## src/rtl/id_ext_stage_ctrl.sv

```systemverilog
// id_ext_stage_ctrl
//   ID-stage control around the immediate extender of a 5-stage MIPS pipeline.
//   Holds the IF/ID register, decodes the opcode into an extender select,
//   registers the extended immediate into ID/EX, and resolves load-use hazards
//   by stalling IF/ID and injecting a bubble into ID/EX.
//
// Build option: define STALL_STATS_EN to add the stall_count output.
//
// Ports:
//   clk          pipeline clock, rising edge
//   reset        asynchronous active-high reset
//   if_instr     instruction fetched in IF
//   if_pc        PC of if_instr
//   flush        redirect: IF/ID becomes NOP_INSTR at the next edge
//   ex_mem_read  instruction in EX is a load
//   ex_rt        destination register of the EX load
//   stall        load-use stall (PC and IF/ID hold)
//   id_instr     IF/ID instruction register
//   id_pc        IF/ID PC register
//   id_ext_sel   decoded select: 0 zero, 1 sign, 2 upper, 3 none
//   ex_instr     ID/EX instruction register
//   ex_pc        ID/EX PC register
//   ex_imm_ext   ID/EX extended immediate
//   ex_ext_sel   ID/EX copy of id_ext_sel
//   ex_valid     0 when ID/EX holds a bubble
//   stall_count  (STALL_STATS_EN only) number of stall cycles, wraps
module id_ext_stage_ctrl #(
  parameter logic [31:0] RESET_PC  = 32'h0000_3000,
  parameter logic [31:0] NOP_INSTR = 32'h0000_0000
) (
  input  logic        clk,
  input  logic        reset,
  input  logic [31:0] if_instr,
  input  logic [31:0] if_pc,
  input  logic        flush,
  input  logic        ex_mem_read,
  input  logic [4:0]  ex_rt,
  output logic        stall,
  output logic [31:0] id_instr,
  output logic [31:0] id_pc,
  output logic [1:0]  id_ext_sel,
  output logic [31:0] ex_instr,
  output logic [31:0] ex_pc,
  output logic [31:0] ex_imm_ext,
  output logic [1:0]  ex_ext_sel,
  output logic        ex_valid
`ifdef STALL_STATS_EN
  ,
  output logic [31:0] stall_count
`endif
);

  localparam logic [1:0] SEL_ZERO  = 2'd0;
  localparam logic [1:0] SEL_SIGN  = 2'd1;
  localparam logic [1:0] SEL_UPPER = 2'd2;
  localparam logic [1:0] SEL_NONE  = 2'd3;

  logic [31:0] id_instr_q, id_instr_d;
  logic [31:0] id_pc_q, id_pc_d;
  logic [31:0] ex_instr_q, ex_instr_d;
  logic [31:0] ex_pc_q, ex_pc_d;
  logic [31:0] ex_imm_q, ex_imm_d;
  logic [1:0]  ex_sel_q, ex_sel_d;
  logic        ex_valid_q, ex_valid_d;

  logic [5:0]  opcode;
  logic [4:0]  rs, rt;
  logic [15:0] imm;
  logic [1:0]  ext_sel;
  logic [31:0] imm_ext;
  logic        uses_rs, uses_rt;
  logic        stall_w;

  assign opcode = id_instr_q[31:26];
  assign rs     = id_instr_q[25:21];
  assign rt     = id_instr_q[20:16];
  assign imm    = id_instr_q[15:0];

  // Opcode decode: extender select and source-register usage.
  always_comb begin
    ext_sel = SEL_NONE;
    uses_rs = 1'b1;
    uses_rt = 1'b0;
    unique case (opcode)
      6'b001101, 6'b001100: ext_sel = SEL_ZERO;
      6'b001001, 6'b001000, 6'b001010, 6'b100011: ext_sel = SEL_SIGN;
      6'b101011, 6'b000100: begin
        ext_sel = SEL_SIGN;
        uses_rt = 1'b1;
      end
      6'b001111: begin
        ext_sel = SEL_UPPER;
        uses_rs = 1'b0;
      end
      6'b000010, 6'b000011: uses_rs = 1'b0;
      6'b000000: uses_rt = 1'b1;
      default: ext_sel = SEL_NONE;
    endcase
  end

  always_comb begin
    imm_ext = '0;
    unique case (ext_sel)
      SEL_ZERO:  imm_ext = {16'h0000, imm};
      SEL_SIGN:  imm_ext = {{16{imm[15]}}, imm};
      SEL_UPPER: imm_ext = {imm, 16'h0000};
      default:   imm_ext = '0;
    endcase
  end

  // $0 is never a real dependency, so ex_rt == 0 cannot stall.
  assign stall_w = ex_mem_read && (ex_rt != 5'd0) &&
                   ((uses_rs && (ex_rt == rs)) || (uses_rt && (ex_rt == rt)));

  // Flush outranks stall for IF/ID; ID/EX ignores flush so the branch resolving
  // in ID still advances, but still takes the bubble when flush and stall coincide.
  always_comb begin
    id_instr_d = id_instr_q;
    id_pc_d    = id_pc_q;
    if (flush) begin
      id_instr_d = NOP_INSTR;
      id_pc_d    = if_pc;
    end else if (!stall_w) begin
      id_instr_d = if_instr;
      id_pc_d    = if_pc;
    end
  end

  always_comb begin
    ex_instr_d = NOP_INSTR;
    ex_pc_d    = ex_pc_q;
    ex_imm_d   = '0;
    ex_sel_d   = SEL_NONE;
    ex_valid_d = 1'b0;
    if (!stall_w) begin
      ex_instr_d = id_instr_q;
      ex_pc_d    = id_pc_q;
      ex_imm_d   = imm_ext;
      ex_sel_d   = ext_sel;
      ex_valid_d = 1'b1;
    end
  end

  always_ff @(posedge clk or posedge reset) begin
    if (reset) begin
      id_instr_q <= NOP_INSTR;
      id_pc_q    <= RESET_PC;
      ex_instr_q <= NOP_INSTR;
      ex_pc_q    <= RESET_PC;
      ex_imm_q   <= '0;
      ex_sel_q   <= SEL_NONE;
      ex_valid_q <= 1'b0;
    end else begin
      id_instr_q <= id_instr_d;
      id_pc_q    <= id_pc_d;
      ex_instr_q <= ex_instr_d;
      ex_pc_q    <= ex_pc_d;
      ex_imm_q   <= ex_imm_d;
      ex_sel_q   <= ex_sel_d;
      ex_valid_q <= ex_valid_d;
    end
  end

`ifdef STALL_STATS_EN
  logic [31:0] stall_cnt_q, stall_cnt_d;

  assign stall_cnt_d = stall_w ? stall_cnt_q + 32'd1 : stall_cnt_q;

  always_ff @(posedge clk or posedge reset) begin
    if (reset) stall_cnt_q <= '0;
    else       stall_cnt_q <= stall_cnt_d;
  end

  assign stall_count = stall_cnt_q;
`endif

  assign stall      = stall_w;
  assign id_instr   = id_instr_q;
  assign id_pc      = id_pc_q;
  assign id_ext_sel = ext_sel;
  assign ex_instr   = ex_instr_q;
  assign ex_pc      = ex_pc_q;
  assign ex_imm_ext = ex_imm_q;
  assign ex_ext_sel = ex_sel_q;
  assign ex_valid   = ex_valid_q;

endmodule

```

## config.mk

```make
export PLATFORM = ihp-sg13g2
export DESIGN_NAME = id_ext_stage_ctrl
export DESIGN_NICKNAME = d
export VERILOG_FILES = /design/src/rtl/id_ext_stage_ctrl.sv
export SDC_FILE = /design/constraint.sdc
export NUM_CORES = 1
export LEC_CHECK = 0
export CORE_MARGIN = 20
export CORE_UTILIZATION = 25
export CTS_CLUSTER_SIZE = 4
export DETAILED_ROUTE_END_ITERATION = 10
export DONT_BUFFER_PORTS = 1
export GPL_TIMING_DRIVEN = 0
export PLACE_DENSITY = 0.51
export RECOVER_POWER = 100
export SYNTH_ARGS = -nofsm -noshare
export SYNTH_HDL_FRONTEND = slang
export SYNTH_SLANG_ARGS = --single-unit
export TNS_END_PERCENT = 20
```

## constraint.sdc

```tcl
create_clock -name clk -period 4.3 [get_ports clk]
set_input_delay 0.86 -clock clk [delete_from_list [all_inputs] [get_ports clk]]
set_output_delay 0.86 -clock clk [all_outputs]
set_load 0.005 [all_outputs]
```

Yosys cells after proc, flatten, opt, wreduce, memory -nomap -nowiden
Cells that the tools add are included.
{ "word_totals": {"output_inout_bits": 166, "in_bits": 73, "elab_cells": 47, "reg_bits": 163} }
{ "classes": {"mux": 12, "reduce_logical": 12, "n_eq_ne": 16} }
{ "op_table": {"columns": ["operator", "n"], "rows": [
  ["$mux 32", 6],
  ["$pmux 32 s3", 1],
  ["$eq 6x4->1 const B", 6],
  ["$eq 6x2->1 const B", 2],
  ["$eq 6x6->1 const B", 2],
  ["$eq 5x5->1", 2],
  ["$eq 6x3->1 const B", 1],
  ["$logic_not 6->1", 1],
  ["$pmux 2 s3", 1],
  ["$reduce_or 3->1", 2],
  ["$reduce_or 6->1", 1],
  ["$reduce_bool 5->1", 1],
  ["$logic_and 1x1->1", 4],
  ["$mux 1", 3],
  ["$eq 2x1->1 const B", 1],
  ["$eq 2x2->1 const B", 1],
  ["$logic_not 2->1", 1],
  ["$mux 2", 1],
  ["$ne 2x2->1 const B", 1],
  ["$reduce_or 2->1", 1],
  ["$logic_or 1x1->1", 1]
]} }

Longest topological paths before layout
Gate-level depths: netlist of run 1.
{ "logic_depth": {"word_depth": 8, "ltp_mapped": 11, "depth_no_buf": 7} }

Least setup slack after synthesis of run 1
Ideal clock, no wire load.
{ "synth_timing": {"path_type": "input -> output", "from": "in ex_rt[1]", "to": "out stall", "arrival_time_ns": 1.627, "path_buffers": 2, "cell_stages": 6, "required_time_ns": 3.440, "setup_slack_ns": 1.813, "cell_sequence": "or2_1 a221oi_1 and4_1 a21o_2 buf_2 buf_2"} }
{ "synth_between": {"elab_chain_cells": 4, "elab_cells_between_ends": 8, "classes_between": "eq/ne (2); reduce/logical (6)"} }
{ "synth_lines": {"columns": ["element", "line_no", "rtl"], "rows": [
  ["start: declaration", "37", "input logic [4:0] ex_rt,"],
  ["$eq 5x5->1", "113", "((uses_rs && (ex_rt == rs)) || (uses_rt && (ex_rt == rt)));"],
  ["$logic_and 1x1->1", "113", null],
  ["$logic_or 1x1->1", "113", null],
  ["$logic_and 1x1->1 *", "112", "assign stall_w = ex_mem_read && (ex_rt != 5'd0) &&"],
  ["end: declaration", "38", "output logic stall,"]
]} }
Every way passes the cells marked *; elsewhere a longest branch is shown, timed or not.

Worst setup path in the final report of run 1
{ "layout_timing": {"from": "reg id_instr_q[31], in the netlist id_instr[31]", "to": "out stall"} }
{ "layout_between": {"elab_chain_cells": 6, "elab_cells_between_ends": 14, "classes_between": "eq/ne (5); mux (2); reduce/logical (7)"} }
{ "layout_lines": {"columns": ["element", "line_no", "rtl"], "rows": [
  ["start: declaration", "58", "logic [31:0] id_instr_q, id_instr_d;"],
  ["start signal: assignment", "154", "id_instr_q <= id_instr_d;"],
  ["$eq 6x2->1 (tied with other cells)", "84", "unique case (opcode)"],
  ["$reduce_or 3->1 (no line)", null, null],
  ["$mux 1", "84", null],
  ["$logic_and 1x1->1", "113", null],
  ["$logic_or 1x1->1 *", "113", null],
  ["$logic_and 1x1->1 *", "112", null]
]} }
Marked as above.

==> impl_metrics.csv, run 1 <==
group,metric,value,unit
critical_path,max_stage_delay,260,ps
die,die_y,255.1,um
timing,tightest_slew,377.4,ps
power_and_ir_drop,powerDensity,291.4,nW/um2
die,start_util,25.48,%
critical_path,path_common_cell,"buf_1",
synthesis,yosys.area.top_type,"dfrbpq_1",
layout,n_antenna_cell,0,
layout,final_cells,608,
place,gp_congestion,0.5722,
clocking,cts_max_path_buffers,3,
synthesis,synth.area.top_cells,"dfrbpq_1 (69%), mux2_1 (9.7%), nand2_1 (5.3%), a21oi_1 (3.9%), and2_1 (2.4%)",
critical_path,cp_cell_sequence,"dlygate4sd2_1 > buf_1 > nor2b_1 > nand3_1 > a221oi_1 > a21o_2 > buf_1 > buf_1 > buf_1 > buf_1",
global_route,antenna_found_initial,0,
critical_path,end_kind,"output pin",
critical_path,cp_slowest_cell,"buf_1",
status,outcome,"finished, violations left",
synthesis,synth_common_cells,"dfrbpq_1 (163), nand2_1 (84), mux2_1 (62)",
clocking,tritoncts,"built",
synthesis,yosysMostFrequentCell,"dfrbpq_1",
synthesis,synth.top_cell.area_share,69.01,%
detailed_routing,drc,0,
die,io_pins,239,
detailed_routing,num_vias,3969,
critical_path,crit_fanout,8,
die,dieArea,65090,um2
place,numPortBuffers,0,
synthesis,synth_cell_types,28,
layout,n_fill_cell,2957,
timing,maxSlewHeadroom,84.95,%
die,nWellTaps,0,
clocking,cts_buffers,49,
die,die_w,255.1,um
clocking,cts.sinks,163,
timing,clock-skew-final,15.02,ps
place,dp_slack,1263,ps
synthesis,ys.flop_type,"dfrbpq_1",
global_route,overflow,0,
detailed_routing,metal2_length,16430,um
critical_path,critical_path.startpoint_type,"register",
synthesis,synth.yosys.seq_area_share,69.01,%
detailed_routing,wl,30880,um
timing,final-hold-violation-count,0,
timing,fin_hold_ws,304.1,ps
clocking,cts-root-buf,"buf_8",
critical_path,cpLargestDelayFamily,"buffers and inverters",
place,place_hpwl,25260,um
synthesis,synth.avg_cell_area,23.09,um2
synthesis,ys_warn_count,1,
timing,finalCriticalPeriod,3203,ps
timing,finalSetupViolCount,0,
clocking,cts_setup_buffers,0,
clocking,insertion_delay,380,ps
detailed_routing,ant_nets,0,
detailed_routing,route.metal3.wl,13850,um
clocking,clk_pin_slew,30,ps
detailed_routing,drt_iter0_drc,205,
timing,final.setup.worst_slack,1097,ps
clocking,cts_hold_buf,0,
synthesis,synth_area,11570,um2
power_and_ir_drop,peakVddDrop,2.660,mV
timing,max_freq,312.2,MHz
layout,nets,680,
global_route,track_usage,6.206,%
synthesis,synthCells,501,
timing,rsz0062_at_grt,"false",
detailed_routing,viasPerCell,6.528,
clocking,h-tree-depth,5,
detailed_routing,wl_per_cell,50.79,um
layout,syn_to_final_growth,15.76,%
status,violations,"max-fanout violations",
min_path,hold_path_class,"reg -> reg",
global_route,grt_max_degree,17,
critical_path,required,3440,ps
detailed_routing,first_pass_iters,4,
power_and_ir_drop,p_total,3.904,mW
die,rows,56,
place,dpl.cell_count,556,
layout,drive_gt1_share,9.046,%
critical_path,critPathArrivalTime,2340,ps
synthesis,syn-num-nets,574,
clocking,ctsResizeCount,0,
critical_path,path_class,"reg -> out",
run,maxCapViolations,0,
global_route,grt_pass1_wl,42060,um
timing,drv_fanout,1,
detailed_routing,dr_wl_metal4,599,um
timing,slew_viol_final,0,
die,coreArea,45420,um2
synthesis,ys_seq_elements,163,
global_route,grt_pass1_vias,4224,
power_and_ir_drop,p_leak,2086,nW
timing,timing.final.crit_share,74.50,%
critical_path,path_buf_inv,6,
## cells by family (layout without fill, tap and decap cells)
group,count (synthesis),count (layout),share of synthesized area [%]
buf+inv,48,155,3.967
flops,163,163,69.01
mux,62,62,9.722
xor+xnor,9,9,1.129
simple gates,161,161,11.43
compound gates,58,58,4.736
## sequential cells by signal (all words and copies together) (netlist names)
name	flops
id_pc	32
ex_pc	32
ex_ext_sel	2
ex_valid	1
ex_imm_ext	32
id_instr	32
ex_instr	32
## tightest hold or removal path: stages, from the launching register on
cell and delay [ps]:
dfrbpq_1 190, nand2_1 40, o21ai_1 40
## worst paths after layout
path	startpoint	endpoint	slack (ps)	depth (start not counted)
setup / recovery	id_instr[31]	stall	1100	10
hold / removal	id_pc[12]	ex_pc[12]	300	2
setup reg to reg	id_instr[31]	id_pc[17]	1770	11
hold reg to reg	id_pc[12]	ex_pc[12]	300	2
max in group asynchronous	reset	ex_pc[29]	2670	5
min in group asynchronous	reset	id_instr[27]	850	2
## layout make-up
| class | count | area [um2] | area share [%] |
|---|---|---|---|
| plain buffers | 35 | 299.4 | 2.235 |
| clock buffers | 49 | 1504 | 11.23 |
| repair buffers | 55 | 399.2 | 2.980 |
| multi-input cells | 290 | 3119 | 23.29 |
| clock inverters | 3 | 16.33 | 0.1219 |
| inverters | 13 | 70.76 | 0.5283 |
| flip-flops and latches | 163 | 7985 | 59.62 |
## through the flow
step	TNS [ps]	instance area, um2	util [%]
floorplan	0	11570	-
global route	0	13390	29.49
CTS	0	13490	29.70
global placement	-63350	11570	25.48
detailed placement	0	11970	26.35
finish	0	13390	29.49
## power breakdown
| group | switching [mW] | internal (mW) | total, mW |
|---|---|---|---|
| sequential | 0.0512 | 2.12 | 2.17 |
| combinational | 0.0661 | 0.0517 | 0.118 |
| clock | 0.506 | 1.10 | 1.61 |
| total | 0.623 | 3.28 | 3.90 |
## cell usage in the layout, fill, tap and decap left out, drive strengths merged
master,n
nand4,3
inv,16
o21ai,4
or2,1
nor2b,18
or4,1
xnor2,4
and2,31
nor3,6
nand3,1
nor4,1
nand2b,4
and4,2
nor2,9
xor2,5
a221oi,3
dlygate4sd2,1
nand2,84
dfrbpq,163
mux2,62
a21o,1
a21oi,50
buf,138
## metal layers
metal	GRT usage (%)	part of all wire (%)	vias up
Metal3	9.879	45	53
Metal4	0	1.9	0
Metal2	15.54	53	1916
Metal1	-	-	2000
Metal5	0	0	-
(Power assumes the default switching activity.)
==> inputs of run 2 (changes only) <==
- clock period: 4.3 -> 3 ns (I/O delays scaled with it)
==> impl_metrics.csv, run 2 (synthesized netlist as in run 1, its figures left out) <==
group,metric,value,unit
status,outcome,"finished, violations left",
status,violations,"max-fanout violations",
clocking,cts-root-buf,"buf_8",
detailed_routing,wl_per_cell,49.92,um
timing,timing.final.crit_share,90.31,%
die,rows,56,
power_and_ir_drop,peakVddDrop,2.944,mV
layout,syn_to_final_growth,15.93,%
clocking,tritoncts,"built",
min_path,hold_path_class,"reg -> reg",
layout,final_cells,610,
timing,slew_viol_final,0,
critical_path,crit_fanout,8,
timing,tightest_slew,393.5,ps
detailed_routing,viasPerCell,6.515,
place,numPortBuffers,0,
layout,n_fill_cell,2951,
timing,maxSlewHeadroom,84.31,%
critical_path,critPathArrivalTime,2110,ps
die,die_w,255.1,um
global_route,grt_pass1_vias,4353,
power_and_ir_drop,p_leak,2086,nW
global_route,grt_max_degree,17,
run,maxCapViolations,0,
timing,rsz0062_at_grt,"false",
clocking,cts.sinks,163,
detailed_routing,ant_nets,0,
clocking,clk_pin_slew,30,ps
timing,finalCriticalPeriod,2709,ps
layout,nets,682,
detailed_routing,top_layer_used,"Metal4",
layout,drive_gt1_share,9.672,%
clocking,cts_setup_buffers,0,
timing,max_freq,369.1,MHz
die,coreArea,45420,um2
power_and_ir_drop,powerDensity,416.2,nW/um2
clocking,cts_buffers,49,
global_route,antenna_found_initial,0,
detailed_routing,num_vias,3974,
critical_path,path_class,"reg -> out",
place,gp_congestion,0.5706,
detailed_routing,metal2_length,16310,um
timing,tns,0,ps
timing,finalSetupViolCount,0,
detailed_routing,drc,0,
die,nWellTaps,0,
detailed_routing,drt_iter0_drc,161,
detailed_routing,first_pass_iters,4,
clocking,cts_hold_buf,0,
timing,fin_hold_ws,305.1,ps
die,dieArea,65090,um2
clocking,insertion_delay,370,ps
timing,clock-skew-final,5.881,ps
place,place_hpwl,25130,um
detailed_routing,dr_wl_metal4,204,um
detailed_routing,route.metal3.wl,13940,um
critical_path,end_kind,"output pin",
global_route,overflow,0,
place,dpl.cell_count,558,
global_route,track_usage,6.140,%
detailed_routing,wl,30450,um
layout,n_antenna_cell,0,
die,die_y,255.1,um
layout,fin_util,29.53,%
global_route,grt_pass1_wl,41710,um
layout,final_common_cell,"dfrbpq_1",
timing,final-hold-violation-count,0,
layout,final_cell_mix,"dfrbpq_1 (163), nand2_1 (84), buf_1 (83), mux2_1 (62), a21oi_1 (50)",
critical_path,critical_path.startpoint_type,"register",
clocking,cts_max_path_buffers,3,
die,io_pins,239,
clocking,h-tree-depth,5,
critical_path,required,2400,ps
die,start_util,25.48,%
timing,drv_fanout,1,
run 2: power breakdown:
group	total (mW)	switching, mW	internal, mW
Combinational	0.169	0.0944	0.0748
Clock	2.30	0.715	1.58
Sequential	3.11	0.0724	3.04
Total	5.58	0.881	4.70
run 2: metal layers:
layer	vias to the layer above	global-route usage, %
Metal1	2013	-
Metal2	1921	15.08
Metal3	40	10.00
Metal4	0	0
Metal5	-	0
run 2: worst paths after layout:
check                            end  cells after the start         start  slack, ps
setup / recovery               stall                     10  id_instr[31]        290
hold / removal             ex_pc[13]                      2     id_pc[13]        310
setup reg to reg           id_pc[26]                     11  id_instr[31]        560
hold reg to reg            ex_pc[13]                      2     id_pc[13]        310
max in group asynchronous  ex_pc[21]                      6         reset       1500
min in group asynchronous  id_pc[16]                      2         reset        570
run 2: cell type report:
| cell class | count | area, um2 | area share (%) |
|---|---|---|---|
| plain buffers | 35 | 303.0 | 2.259 |
| repair buffers | 57 | 415.5 | 3.098 |
| multi-input cells | 290 | 3119 | 23.25 |
| clock inverters | 3 | 16.33 | 0.1217 |
| flip-flops and latches | 163 | 7985 | 59.53 |
| clock buffers | 49 | 1504 | 11.21 |
| inverters | 13 | 70.76 | 0.5275 |
run 2: worst max-delay path, stage by stage (launching register included):
cell and delay (ps):
dfrbpq_1 220, buf_4 120, buf_1 140, nor2b_1 180, nand3_1 110, a221oi_1 180
a21o_2 160, buf_2 100, buf_1 210, buf_2 150, buf_2 170
run 2: stage by stage:
stage / power, mW / cell area (um2) / worst slack (ps)
finish: 5.582 / 13410 / 290.8
global route: 5.762 / 13410 / 71.97
CTS: 5.643 / 13510 / 116.2
detailed placement: 3.318 / 11990 / 460.5
global placement: 3.307 / 11570 / 298.2
floorplan: 3.229 / 11570 / 779.4
run 2: repair_timing:
action                     CTS  global route
hold endpoints to repair     0             0
setup endpoints to repair    0             1
gates resized for setup      0             1
==> inputs of run 3 (changes only) <==
- clock period: 3 -> 3.15 ns (I/O delays scaled with it)
==> impl_metrics.csv, run 3 (synthesized netlist as in run 1, its figures left out) <==
group,metric,value,unit
status,outcome,"finished, violations left",
status,violations,"max-fanout violations",
timing,final-hold-violation-count,0,
global_route,grt_max_degree,17,
detailed_routing,first_pass_iters,4,
clocking,h-tree-depth,5,
detailed_routing,ant_nets,0,
timing,maxSlewHeadroom,84.50,%
detailed_routing,viasPerCell,6.526,
clocking,cts_max_path_buffers,3,
die,nWellTaps,0,
die,die_w,255.1,um
critical_path,required,2520,ps
timing,rsz0062_at_grt,"false",
power_and_ir_drop,powerDensity,396.4,nW/um2
min_path,hold_path_class,"reg -> reg",
detailed_routing,wl_per_cell,49.90,um
power_and_ir_drop,power_frac_clock,41.2,%
place,dpl.cell_count,558,
clocking,cts-root-buf,"buf_8",
detailed_routing,metal2_length,16250,um
place,gp_congestion,0.5706,
global_route,antenna_found_initial,0,
die,dieArea,65090,um2
layout,drive_gt1_share,9.344,%
layout,fin_util,29.53,%
timing,finalSetupViolCount,0,
detailed_routing,top_layer_used,"Metal4",
power_and_ir_drop,p_leak,2087,nW
detailed_routing,drc,0,
power_and_ir_drop,switching_share,15.79,%
global_route,grt_pass1_vias,4353,
detailed_routing,dr_wl_metal4,247,um
critical_path,end_kind,"output pin",
die,die_y,255.1,um
power_and_ir_drop,seqPwrFrac,55.8,%
timing,drv_fanout,1,
die,rows,56,
layout,final_common_cell,"dfrbpq_1",
place,place_hpwl,25130,um
layout,final_cell_mix,"dfrbpq_1 (163), buf_1 (86), nand2_1 (84), mux2_1 (62), a21oi_1 (50)",
timing,clock-skew-final,5.908,ps
layout,nets,682,
timing,final.setup.worst_slack,335.2,ps
layout,n_antenna_cell,0,
critical_path,path_class,"reg -> out",
die,start_util,25.48,%
timing,finalCriticalPeriod,2815,ps
clocking,clk_pin_slew,30,ps
timing,timing.final.crit_share,89.36,%
critical_path,crit_fanout,8,
detailed_routing,num_vias,3981,
place,numPortBuffers,0,
die,coreArea,45420,um2
clocking,cts.sinks,163,
critical_path,crit-reg2reg-launch,"id_instr[31]",
global_route,grt_pass1_wl,41710,um
power_and_ir_drop,peakVddDrop,2.804,mV
layout,syn_to_final_growth,15.92,%
timing,tightest_slew,388.7,ps
layout,final_cells,610,
critical_path,max_stage_delay,250,ps
power_and_ir_drop,p_comb_share,3.0,%
detailed_routing,drt_iter0_drc,157,
critical_path,critical_path.startpoint_type,"register",
critical_path,path_common_cell,"buf_1",
timing,slew_viol_final,0,
clocking,ctsResizeCount,0,
place,dp_slack,550.5,ps
run,maxCapViolations,0,
power_and_ir_drop,p_int,4.475,mW
power_and_ir_drop,p_total,5.317,mW
die,io_pins,239,
clocking,cts_setup_buffers,0,
detailed_routing,route.metal3.wl,13940,um
detailed_routing,wl,30440,um
critical_path,cp_cell_sequence,"buf_4 > buf_1 > nor2b_2 > nand3_1 > a221oi_1 > a21o_2 > buf_1 > buf_1 > buf_1 > buf_1",
min_path,min-delay-start,"id_pc[13]",
clocking,insertion_delay,370,ps
clocking,cts_hold_buf,0,
global_route,overflow,0,
global_route,track_usage,6.140,%
timing,max_freq,355.3,MHz
critical_path,critPathArrivalTime,2180,ps
power_and_ir_drop,p_switching,0.8397,mW
clocking,tritoncts,"built",
critical_path,cp_slowest_cell,"buf_1",
critical_path,cp-startpoint,"id_instr[31]",
timing,tns,0,ps
clocking,cts_buffers,49,
## run 3: power groups by stage
stage	sequential [mW]	combinational [mW]	clock, mW
2_1_floorplan	2.96	0.116	0
3_3_place_gp	3.00	0.145	0
3_5_place_dp	2.99	0.168	0
4_1_cts	2.97	0.168	2.23
5_1_grt	2.98	0.182	2.33
6_report	2.97	0.161	2.19
## run 3: through the flow
step,hold WS (ps),cell area [um2]
after floorplan,272.5,11570
after global placement,286.8,11570
after detailed placement,302.8,11990
after CTS,309.8,13510
after global routing,328.9,13410
final,305.1,13410
## run 3: cell type report
type	instances	area [um2]
plain buffers	35	299.4
clock buffers	49	1504
clock inverters	3	16.33
fillers	2950	32010
inverters	13	70.76
multi-input cells	290	3123
flip-flops and latches	163	7985
repair buffers	57	413.7
## run 3: path summary, 6_finish.rpt
check,to,slack (ps),cells after the start
worst max-delay path,stall,340,10
worst min-delay path,ex_pc[13],310,2
worst max register to register,id_pc[26],760,11
worst min register to register,ex_pc[13],310,2
max in group asynchronous,ex_pc[21],1620,6
min in group asynchronous,id_pc[16],600,2
## run 3: per-layer routing
metal | vias up | track usage, %
Metal1 | 2013 | -
Metal2 | 1924 | 15.08
Metal3 | 44 | 10.00
Metal4 | 0 | 0
Metal5 | - | 0
## run 3: critical path, delay by kind of cell (launching register included)
family / cells / cell delay, ps
and+or+nand+nor: 2 / 260
buffers and inverters: 6 / 1010
AOI/OAI and AO/OA: 2 / 330
DFF: 1 / 220
